--- config.mk ---
export PLATFORM = asap7
export DESIGN_NAME = sipo_deser_align
export DESIGN_NICKNAME = d
export VERILOG_FILES = /design/src/rtl/serdes_pkg.sv /design/src/rtl/sipo_shift_core.sv /design/src/rtl/sipo_deser_align.sv
export SDC_FILE = /design/constraint.sdc
export NUM_CORES = 1
export LEC_CHECK = 0
export ABC_AREA = 1
export BUFFER_PORTS_ARGS = -buffer_cell BUFx3_ASAP7_75t_R
export CAP_MARGIN = 20
export CORE_ASPECT_RATIO = 1.1
export CORE_MARGIN = 1
export CORE_UTILIZATION = 59
export CORNER = TC
export CTS_CLUSTER_SIZE = 12
export DETAILED_ROUTE_END_ITERATION = 7
export MAX_ROUTING_LAYER = M5
export PLACE_DENSITY_LB_ADDON = 0.15
export SLEW_MARGIN = 20
export SYNTH_ARGS = -nofsm -noshare
export SYNTH_HDL_FRONTEND = slang
export SYNTH_SLANG_ARGS = --single-unit
--- constraint.sdc ---
# times in ps, capacitances in fF
create_clock -name clk -period 380 [get_ports clk]
set_clock_uncertainty 15 [all_clocks]
set_input_delay 0 -clock clk [delete_from_list [all_inputs] [get_ports clk]]
set_output_delay 0 -clock clk [all_outputs]
set_load 2 [all_outputs]
--- src/rtl/serdes_pkg.sv ---
// Shared SerDes constants: K28.5 comma patterns and the word-alignment FSM encoding.
package serdes_pkg;

  localparam logic [9:0] K28_5_RDN = 10'h17C;
  localparam logic [9:0] K28_5_RDP = 10'h283;

  // Miss counter is sized for the largest legal MISS_LIMIT (15).
  localparam int MISS_W = 4;

  typedef enum logic {
    ST_HUNT   = 1'b0,
    ST_LOCKED = 1'b1
  } align_state_e;

endpackage

--- src/rtl/sipo_shift_core.sv ---
// Serial-in shift window: advances one bit per qualified edge, in either bit order.
module sipo_shift_core #(
  parameter int WIDTH     = 10,
  parameter int LSB_FIRST = 1
) (
  input  logic             clk,
  input  logic             reset_n,
  input  logic             bit_valid,
  input  logic             serial_in,
  output logic [WIDTH-1:0] window
);

  logic [WIDTH-1:0] r_window;
  logic [WIDTH-1:0] w_window_nxt;

  generate
    if (LSB_FIRST != 0) begin : g_lsb_first
      assign w_window_nxt = {serial_in, r_window[WIDTH-1:1]};
    end else begin : g_msb_first
      assign w_window_nxt = {r_window[WIDTH-2:0], serial_in};
    end
  endgenerate

  // NOTE: sequential state uses <= so every flop samples pre-edge values, whatever the block order.
  always_ff @(posedge clk or negedge reset_n) begin
    if (!reset_n) begin
      r_window <= '0;
    end else if (bit_valid) begin
      r_window <= w_window_nxt;
    end
  end

  assign window = r_window;

endmodule

--- src/rtl/sipo_deser_align.sv ---
// Serial-to-parallel deserializer with K28.5 comma-based word alignment and lock tracking.
module sipo_deser_align
  import serdes_pkg::*;
#(
  parameter int               WIDTH      = 10,
  parameter int               LSB_FIRST  = 1,
  parameter int               ALIGN_EN   = 1,
  parameter logic [WIDTH-1:0] COMMA_P    = WIDTH'(K28_5_RDN),
  parameter logic [WIDTH-1:0] COMMA_N    = WIDTH'(K28_5_RDP),
  parameter int               MISS_LIMIT = 2
) (
  input  logic             clk,
  input  logic             reset_n,
  input  logic             serial_in,
  input  logic             bit_valid,
  input  logic             realign,
  output logic [WIDTH-1:0] parallel_out,
  output logic             word_valid,
  output logic             is_comma,
  output logic             locked,
  output logic             align_err
);

  localparam int              CNT_W    = $clog2(WIDTH);
  localparam logic [CNT_W-1:0] CNT_LAST = CNT_W'(WIDTH - 1);
  localparam logic [MISS_W-1:0] MISS_LAST = MISS_W'(MISS_LIMIT - 1);
  localparam logic             LOCK_RST = (ALIGN_EN == 0);

  logic [WIDTH-1:0]  w_window;
  logic [WIDTH-1:0]  w_next_win;
  logic              w_comma;
  logic              w_boundary;

  align_state_e      r_state, w_state_nxt;
  logic [CNT_W-1:0]  r_bit_cnt, w_cnt_nxt;
  logic [MISS_W-1:0] r_miss_cnt, w_miss_nxt;
  logic [WIDTH-1:0]  r_parallel;
  logic              r_word_valid, r_is_comma, r_locked, r_align_err;
  logic              w_load, w_align_err_nxt, w_locked_nxt;

  sipo_shift_core #(
    .WIDTH     (WIDTH),
    .LSB_FIRST (LSB_FIRST)
  ) u_shift (
    .clk       (clk),
    .reset_n   (reset_n),
    .bit_valid (bit_valid),
    .serial_in (serial_in),
    .window    (w_window)
  );

  // Comparison looks at the window as it will be after this edge, so a comma is
  // recognised on the same edge that samples its last bit.
  generate
    if (LSB_FIRST != 0) begin : g_next_lsb
      assign w_next_win = {serial_in, w_window[WIDTH-1:1]};
    end else begin : g_next_msb
      assign w_next_win = {w_window[WIDTH-2:0], serial_in};
    end
  endgenerate

  assign w_comma    = bit_valid && ((w_next_win == COMMA_P) || (w_next_win == COMMA_N));
  assign w_boundary = bit_valid && (r_bit_cnt == CNT_LAST);

  // NOTE: every always_comb output gets a default first; a missed branch would otherwise infer a latch.
  always_comb begin
    w_state_nxt     = r_state;
    w_cnt_nxt       = r_bit_cnt;
    w_miss_nxt      = r_miss_cnt;
    w_load          = 1'b0;
    w_align_err_nxt = 1'b0;

    if (ALIGN_EN == 0) begin
      if (bit_valid) begin
        w_load    = w_boundary;
        w_cnt_nxt = w_boundary ? '0 : CNT_W'(r_bit_cnt + 1'b1);
      end
    end else if (realign) begin
      w_state_nxt = ST_HUNT;
      w_cnt_nxt   = '0;
      w_miss_nxt  = '0;
    end else if (bit_valid) begin
      case (r_state)
        ST_HUNT: begin
          if (w_comma) begin
            w_load      = 1'b1;
            w_cnt_nxt   = '0;
            w_miss_nxt  = '0;
            w_state_nxt = ST_LOCKED;
          end
        end
        ST_LOCKED: begin
          if (w_boundary) begin
            w_load    = 1'b1;
            w_cnt_nxt = '0;
            if (w_comma) w_miss_nxt = '0;
          end else begin
            w_cnt_nxt = CNT_W'(r_bit_cnt + 1'b1);
            if (w_comma) begin
              w_align_err_nxt = 1'b1;
              if (r_miss_cnt >= MISS_LAST) begin
                w_state_nxt = ST_HUNT;
                w_cnt_nxt   = '0;
                w_miss_nxt  = '0;
              end else begin
                w_miss_nxt = MISS_W'(r_miss_cnt + 1'b1);
              end
            end
          end
        end
        default: w_state_nxt = ST_HUNT;
      endcase
    end

    w_locked_nxt = (ALIGN_EN == 0) ? 1'b1 : (w_state_nxt == ST_LOCKED);
  end

  always_ff @(posedge clk or negedge reset_n) begin
    if (!reset_n) begin
      r_state      <= ST_HUNT;
      r_bit_cnt    <= '0;
      r_miss_cnt   <= '0;
      r_parallel   <= '0;
      r_word_valid <= 1'b0;
      r_is_comma   <= 1'b0;
      r_locked     <= LOCK_RST;
      r_align_err  <= 1'b0;
    end else begin
      r_state      <= w_state_nxt;
      r_bit_cnt    <= w_cnt_nxt;
      r_miss_cnt   <= w_miss_nxt;
      r_word_valid <= w_load;
      r_align_err  <= w_align_err_nxt;
      r_locked     <= w_locked_nxt;
      if (w_load) begin
        r_parallel <= w_next_win;
        r_is_comma <= w_comma;
      end
    end
  end

  assign parallel_out = r_parallel;
  assign word_valid   = r_word_valid;
  assign is_comma     = r_is_comma;
  assign locked       = r_locked;
  assign align_err    = r_align_err;

endmodule

--- asap7_excerpts/config.mk ---
# Excerpt of asap7/config.mk
# A value set with ?= is a default, which the design's own settings replace.
export DONT_USE_CELLS          = *x1p*_ASAP7* *xp*_ASAP7*
export DONT_USE_CELLS          += SDF* ICG*
export IO_PLACER_H             ?= M4
export IO_PLACER_V             ?= M5
export PLACE_DENSITY ?= 0.60
export MIN_ROUTING_LAYER       ?= M2
export MIN_CLK_ROUTING_LAYER   ?= M4
export MAX_ROUTING_LAYER       ?= M7
--- asap7_excerpts/tech.lef ---
# Excerpt of asap7/lef/asap7_tech_1x_201209.lef
LAYER M2
  TYPE ROUTING ;
  DIRECTION HORIZONTAL ;
  WIDTH 0.018 ;
  PITCH 0.045 0.036 ;
END M2
LAYER M3
  TYPE ROUTING ;
  DIRECTION VERTICAL ;
  PITCH 0.036 ;
  WIDTH 0.018 ;
END M3
LAYER M4
  TYPE ROUTING ;
  DIRECTION HORIZONTAL ;
  PITCH 0.048 ;
  WIDTH 0.024 ;
END M4
LAYER M5
  TYPE ROUTING ;
  DIRECTION VERTICAL ;
  PITCH 0.048 ;
  WIDTH 0.024 ;
END M5
LAYER M6
  TYPE ROUTING ;
  DIRECTION HORIZONTAL ;
  PITCH 0.064 ;
  WIDTH 0.032 ;
END M6
LAYER M7
  TYPE ROUTING ;
  DIRECTION VERTICAL ;
  PITCH 0.064 ;
  WIDTH 0.032 ;
  TYPE ROUTING ;
  DIRECTION VERTICAL ;
END M7
# Excerpt of asap7/lef/asap7sc7p5t_28_R_1x_220121a.lef
SITE asap7sc7p5t
  CLASS CORE ;
  SIZE 0.054 BY 0.270 ;
END asap7sc7p5t
--- asap7_excerpts/setRC.tcl ---
# Excerpt of asap7/setRC.tcl
# kohm/um and fF/um, for estimates until the routed wires are extracted.
set_layer_rc -layer M2 -resistance 4.62311E-02 -capacitance 1.84542E-01
set_layer_rc -layer M3 -resistance 3.63251E-02 -capacitance 1.53955E-01
set_layer_rc -layer M4 -resistance 2.03083E-02 -capacitance 1.89434E-01
set_layer_rc -layer M5 -resistance 1.93005E-02 -capacitance 1.71593E-01
set_layer_rc -layer M6 -resistance 1.18619E-02 -capacitance 1.76146E-01
set_layer_rc -layer M7 -resistance 1.25311E-02 -capacitance 1.47030E-01
set_wire_rc -signal -resistance 3.23151E-02 -capacitance 1.73323E-01
set_wire_rc -clock -resistance 5.13971E-02 -capacitance 1.44549E-01
--- asap7_excerpts/cells.lib ---
/* Parts of the Liberty data used for synthesis and timing (excerpt, values as in the source).
   Cells: for some kinds of gate, the type with the most total area after synthesis. Some cells of
   the worst setup path after layout are included. Delay tables are given for some arcs of that
   path, cut to the rows and columns near its slews and loads. Where several tables fit an arc's
   edges, the slowest sets its delay; tables that set no delay on this path are left out. All files
   have the units and conditions of the first. Other cells, attributes and tables are omitted. */
/* asap7/lib/NLDM/asap7sc7p5t_AO_RVT_TT_nldm_211120.lib.gz */
library (asap7sc7p5t_AO_RVT_TT_nldm_211120) {
  delay_model : table_lookup;
  capacitive_load_unit (1,ff);
  leakage_power_unit : "1pW";
  time_unit : "1ps";
  voltage_unit : "1V";
  nom_temperature : 25;
  nom_voltage : 0.7;
  operating_conditions (PVT_0P7V_25C) {
    process : 1;
    temperature : 25;
    voltage : 0.7;
  }
  lu_table_template (delay_template_7x7_x1) {
    variable_1 : input_net_transition;
    variable_2 : total_output_net_capacitance;
  }
  cell (AOI21x1_ASAP7_75t_R) {
    area : 0.11664;
    pin (Y) {
      direction : output;
      function : "(!A1 * !B) + (!A2 * !B)";
      max_capacitance : 23.04;
      timing () {
        related_pin : "A2";
        timing_sense : negative_unate;
        timing_type : combinational;
        cell_fall (delay_template_7x7_x1) {
          index_1 ("20, 40");
          index_2 ("2.88, 5.76");
          values ( \
            "17.7008, 25.9404", \
            "21.8327, 30.7354" \
          );
        }
      }
    }
    pin (A1) {
      direction : input;
      capacitance : 1.11252;
    }
    pin (A2) {
      direction : input;
      capacitance : 0.963289;
    }
    pin (B) {
      direction : input;
      capacitance : 1.13437;
    }
  }
}
/* asap7/lib/NLDM/asap7sc7p5t_INVBUF_RVT_TT_nldm_220122.lib.gz */
library (asap7sc7p5t_INVBUF_RVT_TT_nldm_211120) {
  lu_table_template (delay_template_7x7_x1) {
    variable_1 : input_net_transition;
    variable_2 : total_output_net_capacitance;
  }
  cell (BUFx2_ASAP7_75t_R) {
    area : 0.0729;
    pin (Y) {
      direction : output;
      function : "A";
      max_capacitance : 92.16;
      timing () {
        related_pin : "A";
        timing_sense : positive_unate;
        timing_type : combinational;
        cell_rise (delay_template_7x7_x1) {
          index_1 ("20, 40");
          index_2 ("1.44, 2.88, 5.76");
          values ( \
            "22.2077, 25.515, 31.5351", \
            "27.6291, 31.04, 37.1229" \
          );
        }
      }
    }
    pin (A) {
      direction : input;
      capacitance : 0.534279;
    }
  }
}
/* asap7/lib/NLDM/asap7sc7p5t_OA_RVT_TT_nldm_211120.lib.gz */
library (asap7sc7p5t_OA_RVT_TT_nldm_211120) {
  lu_table_template (delay_template_7x7_x1) {
    variable_1 : input_net_transition;
    variable_2 : total_output_net_capacitance;
  }
  cell (OAI21x1_ASAP7_75t_R) {
    area : 0.11664;
    leakage_power () {
      value : 140.085;
    }
    pin (Y) {
      direction : output;
      function : "(!A1 * !A2) + (!B)";
      max_capacitance : 46.08;
      timing () {
        related_pin : "B";
        timing_sense : negative_unate;
        timing_type : combinational;
        when : "(!A1 * A2)";
        cell_rise (delay_template_7x7_x1) {
          index_1 ("20, 40");
          index_2 ("0.72, 1.44");
          values ( \
            "10.0604, 12.2765", \
            "13.3827, 16.5399" \
          );
        }
      }
    }
    pin (A1) {
      direction : input;
      capacitance : 1.1124;
    }
    pin (A2) {
      direction : input;
      capacitance : 0.952497;
    }
    pin (B) {
      direction : input;
      capacitance : 1.25069;
    }
  }
}
/* asap7/lib/NLDM/asap7sc7p5t_SEQ_RVT_TT_nldm_220123.lib */
library (asap7sc7p5t_SEQ_RVT_TT_nldm_220123) {
  lu_table_template (delay_template_7x7) {
    variable_1 : input_net_transition;
    variable_2 : total_output_net_capacitance;
  }
  cell (DFFASRHQNx1_ASAP7_75t_R) {
    area : 0.37908;
    leakage_power () {
      value : 288.555;
    }
    pin (QN) {
      direction : output;
      function : "IQN";
      max_capacitance : 46.08;
      timing () {
        related_pin : "CLK";
        timing_sense : non_unate;
        timing_type : rising_edge;
        cell_rise (delay_template_7x7) {
          index_1 ("20, 40");
          index_2 ("2.88, 5.76, 11.52, 23.04");
          values ( \
            "70.0939, 84.197, 108.496, 154.343", \
            "75.668, 89.7751, 114.05, 160.054" \
          );
        }
      }
    }
    pin (CLK) {
      direction : input;
      capacitance : 0.462899;
    }
    pin (D) {
      direction : input;
      capacitance : 0.561679;
    }
    pin (RESETN) {
      direction : input;
      capacitance : 0.73979;
    }
    pin (SETN) {
      direction : input;
      capacitance : 1.07945;
    }
    ff (IQN,IQNN) {
      clear : "!SETN";
      clocked_on : "CLK";
      next_state : "!D";
      preset : "!RESETN";
    }
  }
}
/* asap7/lib/NLDM/asap7sc7p5t_SIMPLE_RVT_TT_nldm_211120.lib.gz */
library (asap7sc7p5t_SIMPLE_RVT_TT_nldm_211120) {
  lu_table_template (delay_template_7x7_x1) {
    variable_1 : input_net_transition;
    variable_2 : total_output_net_capacitance;
  }
  cell (NAND2x2_ASAP7_75t_R) {
    area : 0.1458;
    pin (Y) {
      direction : output;
      function : "(!A) + (!B)";
      max_capacitance : 92.16;
      timing () {
        related_pin : "A";
        timing_sense : negative_unate;
        timing_type : combinational;
        cell_rise (delay_template_7x7_x1) {
          index_1 ("20, 40");
          index_2 ("1.44, 2.88");
          values ( \
            "15.6461, 18.69", \
            "21.1904, 25.2834" \
          );
        }
      }
    }
    pin (A) {
      direction : input;
      capacitance : 1.92205;
    }
    pin (B) {
      direction : input;
      capacitance : 2.03952;
    }
  }
  cell (NOR2x1_ASAP7_75t_R) {
    area : 0.08748;
    leakage_power () {
      value : 82.0628;
    }
    pin (Y) {
      direction : output;
      function : "(!A * !B)";
      max_capacitance : 46.08;
    }
    pin (A) {
      direction : input;
      capacitance : 1.00136;
    }
    pin (B) {
      direction : input;
      capacitance : 1.01718;
    }
  }
  cell (NOR2x2_ASAP7_75t_R) {
    area : 0.1458;
    pin (Y) {
      direction : output;
      function : "(!A * !B)";
      max_capacitance : 92.16;
      timing () {
        related_pin : "A";
        timing_sense : negative_unate;
        timing_type : combinational;
        cell_fall (delay_template_7x7_x1) {
          index_1 ("40, 80, 160, 320");
          index_2 ("1.44, 2.88, 5.76");
          values ( \
            "18.053, 21.9103, 27.9938", \
            "24.284, 29.2631, 37.7358", \
            "32.8852, 39.7277, 51.1371", \
            "44.9719, 53.9471, 69.1675" \
          );
        }
      }
      timing () {
        related_pin : "B";
        timing_sense : negative_unate;
        timing_type : combinational;
        cell_fall (delay_template_7x7_x1) {
          index_1 ("20, 40");
          index_2 ("1.44, 2.88");
          values ( \
            "11.8038, 14.945", \
            "15.4181, 19.7415" \
          );
        }
      }
    }
    pin (A) {
      direction : input;
      capacitance : 1.93079;
    }
    pin (B) {
      direction : input;
      capacitance : 2.05083;
    }
  }
}
* Use of the excerpt's cells after synthesis
Cells by type:
- DFFASRHQNx1 | count 31, area of all instances 11.751 um^2
- OAI21x1 | count 27, area of all instances 3.149 um^2
- NOR2x1 | count 25, area of all instances 2.187 um^2
- NAND2x2 | count 6, area of all instances 0.875 um^2
- AOI21x1 | count 5, area of all instances 0.583 um^2
- NOR2x2 | count 3, area of all instances 0.437 um^2
- BUFx2 | count 3, area of all instances 0.219 um^2
- other types (19) | count 80, area of all instances 6.401 um^2
- all cells | count 180, area of all instances 25.602 um^2

* Worst setup path after layout, arc by arc
With extracted wires. A load is pins plus wire; the timer also models wire resistance, so a delay can differ from the table's value at that load.
Start of the path: path type register -> register, launch clock arrival 50.6 ps
Arcs:
- DFFASRHQNx1 | timing arc CLK->QN, edges rise->rise, input wire delay 0.0 ps, slew at the input 30.4 ps, fanout 5, load capacitance 7.80 fF, cell delay 95.5 ps, arrival at the output 146.1 ps
- NOR2x2 | timing arc A->Y, edges rise->fall, input wire delay 0.4 ps, slew at the input 82.9 ps, fanout 2, load capacitance 3.57 fF, cell delay 31.5 ps, arrival at the output 178.0 ps
- NAND2x2 | timing arc A->Y, edges fall->rise, input wire delay 0.5 ps, slew at the input 33.3 ps, fanout 1, load capacitance 2.19 fF, cell delay 21.2 ps, arrival at the output 199.8 ps
- NOR2x2 | timing arc B->Y, edges rise->fall, input wire delay 0.2 ps, slew at the input 21.7 ps, fanout 1, load capacitance 2.08 fF, cell delay 13.5 ps, arrival at the output 213.5 ps
- NAND2x2 | timing arc B->Y, edges fall->rise, input wire delay 0.2 ps, slew at the input 15.7 ps, fanout 2, load capacitance 2.22 fF, cell delay 13.8 ps, arrival at the output 227.4 ps
- AOI21x1 | timing arc A2->Y, edges rise->fall, input wire delay 0.2 ps, slew at the input 20.0 ps, fanout 3, load capacitance 3.02 fF, cell delay 18.1 ps, arrival at the output 245.7 ps
- OAI21x1 | timing arc A2->Y, edges fall->rise, input wire delay 0.1 ps, slew at the input 27.9 ps, fanout 10, load capacitance 11.00 fF, cell delay 55.2 ps, arrival at the output 300.9 ps
- OAI21x1 | timing arc A2->Y, edges rise->fall, input wire delay 3.0 ps, slew at the input 107.1 ps, fanout 1, load capacitance 1.27 fF, cell delay 22.8 ps, arrival at the output 326.7 ps
- OAI21x1 | timing arc B->Y, edges fall->rise, input wire delay 0.0 ps, slew at the input 26.3 ps, fanout 1, load capacitance 0.66 fF, cell delay 10.9 ps, arrival at the output 337.6 ps
- BUFx2 | timing arc A->Y, edges rise->rise, input wire delay 0.1 ps, slew at the input 20.5 ps, fanout 1, load capacitance 0.61 fF, cell delay 20.4 ps, arrival at the output 358.1 ps
At the end point: data arrival time 358.1 ps, required time 400.1 ps, path slack 41.9 ps

==> reports/qor.yml <==
die:
  die_y_um: 8.91
  rows: 25
  coreArea_um2: 41.9
  die_w_um: 8.28
  start_util_pct: 61.1
  io_pins: 19
  die_area_um2: 73.8
layout:
  fin_cells: 294
  post-route-util_pct: 74.1
  diodes: 0
  syn_to_final_growth_pct: 21.4
  nNetsFinal: 248
  drive_gt1_share_pct: 26.2
  fillers: 213
critical_path:
  r2r_end: "parallel_out[9]"
  timing.rr.start: "u_shift.window[3]"
  endpoint_kind: "flop"
  worst-path-buf-inv: 1
  path_max_fanout: 10
  worstPathRequired_ps: 400
  reg2regPathDepth: 9
  critical-path-top-delay-family: "compound AO/OA/AOI/OAI gates"
  crit_type: "reg -> reg"
  startpoint_type: "flop"
  crit_top_cell: "OAI21x1"
  slowest_delay_ps: 95
  path_cells: "NOR2x2, NAND2x2, NOR2x2, NAND2x2, AOI21x1, OAI21x1, OAI21x1, OAI21x1, BUFx2"
  arrival_ps: 358
  rrSetupSlack_ps: 42
  cp_slowest_cell: "DFFASRHQNx1"
drt:
  wl_per_cell_um: 1.39
  drtAntennaViolNets: 0
  drt_iter0_markers: 12
  route.detailed.drc: 0
  via_count: 1629
  wirelength_um: 409
  avgViaCountPerCell: 5.54
  drt_first_pass_iters: 2
clock_tree:
  clock-root-buffer: "BUFx2"
  clock-sinks: 31
  cts_buffer_depth: 2
  h-tree-depth: 2
  cts_tree: "built"
  postCtsResizedCells: 0
  clk_pin_slew_worst_paths_ps: 30
  cts_made_buffers: 5
  clk_latency_ps: 51
sta:
  period_share_pct: 89.0
  worstMarginPinSlew_ps: 134
  setup_viol: 0
  slew_headroom_pct: 58.2
  max_freq_ghz: 2.96
  slew_viol_final: 0
  setup_tns_ps: 0
  min_period_ps: 338
  hold_viol: 0
  rsz0062_at_grt: "no"
run_status:
  status: "complete, no violations"
logic_synthesis:
  synth_compound_area_share_pct: 19.6
  ys_seq_area_share_pct: 45.9
  synth_xor_area_share_pct: 1.88
  ys_ff_latch: 31
  synth_comb_area_leader: "simple AND/OR/NAND/NOR gates"
  ys_warn_count: 1
  avgSynthCellArea_um2: 0.142
  synth_cell_types: 26
  synth_fa_ha_area_share_pct: 0
  synth-simple-area-share_pct: 23.1
  syn_area_um2: 25.6
  synthCells: 180
grt:
  grt-ovfl-total: 0
  grt_pass1_wl_um: 703
  grt_max_degree: 32
  grt_pass1_vias: 1597
  gr-usage-all-layers_pct: 9.88
placement:
  gp_congestion: 0.514
  numPortBuffers: 18
  post-dp-hpwl_um: 304
  place_inst: 270
worst_hold_path:
  hp-start: "bit_valid"
  worstHoldEndpoint: "r_miss_cnt[0]"
  holdPathStages: 5
  worstHoldPathType: "in -> reg"
flow_run:
  drv_cap: 0
pwr:
  p_per_area_nw_per_um2: 9250
  leakagePower_nw: 19.9
  ir_drop_v: 0.00232
-- flip-flops by register name, summed over array words and instances (netlist names) --
register,flops
r_bit_cnt,4
align_err,1
locked,1
parallel_out,10
r_miss_cnt,4
is_comma,1
word_valid,1
u_shift.window,9
-- report_power, final --
| part | internal [mW] | switching (mW) |
|---|---|---|
| Combinational | 0.0448 | 0.0621 |
| Clock | 0.0342 | 0.0335 |
| Sequential | 0.0987 | 0.0140 |
| Total | 0.178 | 0.110 |
-- per-stage QoR --
step                      worst slack, ps  total power [mW]  hold WS [ps]  area (um2)
after global placement               63.7             0.217        -0.497        29.1
after CTS                            41.7             0.289          4.56        31.1
final                                41.9             0.287          5.58        31.1
after floorplan                      85.5             0.189         -36.2        26.9
after detailed placement             56.7             0.219        -0.426        29.1
after global routing                 32.0             0.298          4.18        31.1
-- synth_stat cells (all sizes together) --
master / number / area [um2]
DFFASRHQN: 31 / 11.8
NOR3: 2 / 0.321
OR2: 1 / 0.0875
INV: 33 / 1.52
AND2: 2 / 0.175
NAND3: 1 / 0.160
OA21: 2 / 0.204
NOR2: 28 / 2.62
OAI21: 27 / 3.15
AND4: 1 / 0.102
TIEHI: 1 / 0.0437
NAND2: 23 / 2.36
AO21: 9 / 0.787
AOI21: 5 / 0.583
BUF: 8 / 0.860
AO22: 1 / 0.131
XNOR2: 1 / 0.160
AOI211: 1 / 0.175
XOR2: 2 / 0.321
AND3: 1 / 0.0875
-- worst max path at each step --
stage | slack, ps | end | start | cells past startpoint
after floorplan | 85 | parallel_out[1] | u_shift.window[4] | 8
after global placement | 64 | parallel_out[8] | u_shift.window[3] | 8
after detailed placement | 57 | parallel_out[1] | u_shift.window[3] | 8
after CTS | 42 | parallel_out[9] | u_shift.window[3] | 9
after global routing | 32 | parallel_out[9] | u_shift.window[3] | 9
final | 42 | parallel_out[9] | u_shift.window[3] | 9
-- layout make-up --
class	count	area (um2)	share of cell area (%)
Sequential cell	31	11.8	37.8
Inverter	33	1.52	4.88
Clock inverter	1	0.0729	0.235
Tie cell	31	1.36	4.36
Multi-Input combinational cell	107	11.4	36.8
Clock buffer	7	0.744	2.39
Timing Repair Buffer	34	2.74	8.82
Tap cell	50	1.46	4.69
-- layout by cell type, fill, tap and decap left out, drive strengths merged --
cell,n
OAI21,27
AOI21,5
AO21,9
AO22,1
NAND2,23
AND3,1
NAND3,1
XOR2,2
INV,34
NOR2,28
OA21,2
OR2,1
TIEHI,31
AND4,1
XNOR2,1
DFFASRHQN,31
AOI211,1
AND2,2
BUF,41
NOR3,2
-- cells by family (layout without fill, tap and decap cells) --
kind of cell	Yosys count	after routing
flops	31	31
compound gates	45	45
buf+inv	41	75
other cells	1	31
xor+xnor	3	3
simple gates	59	59
-- routing by layer --
| metal | GRT usage, % | up-vias | routed length, um |
|---|---|---|---|
| M7 | - | - | 0 |
| M6 | - | 0 | 0 |
| M3 | 16.6 | 73 | 220 |
| M4 | 2.49 | 13 | 32 |
| M5 | 2.08 | 0 | 8 |
| M1 | - | 645 | - |
| M2 | 15.5 | 898 | 147 |
-- worst register-to-register path, delay by kind of cell (launching register included) --
kind	cells	stage delay [ps]
DFF	1	95
and+or+nand+nor	4	81
AOI/OAI and AO/OA	4	110
buffers and inverters	1	21
-- what timing repair did --
item | 4_1_cts | 5_1_grt
setup endpoints to repair | 0 | 0
hold endpoints to repair | 57 | 0
setup buffers | 0 | 0
hold buffers | 16 | 0
No activity file was read; power rests on OpenSTA's default activity.
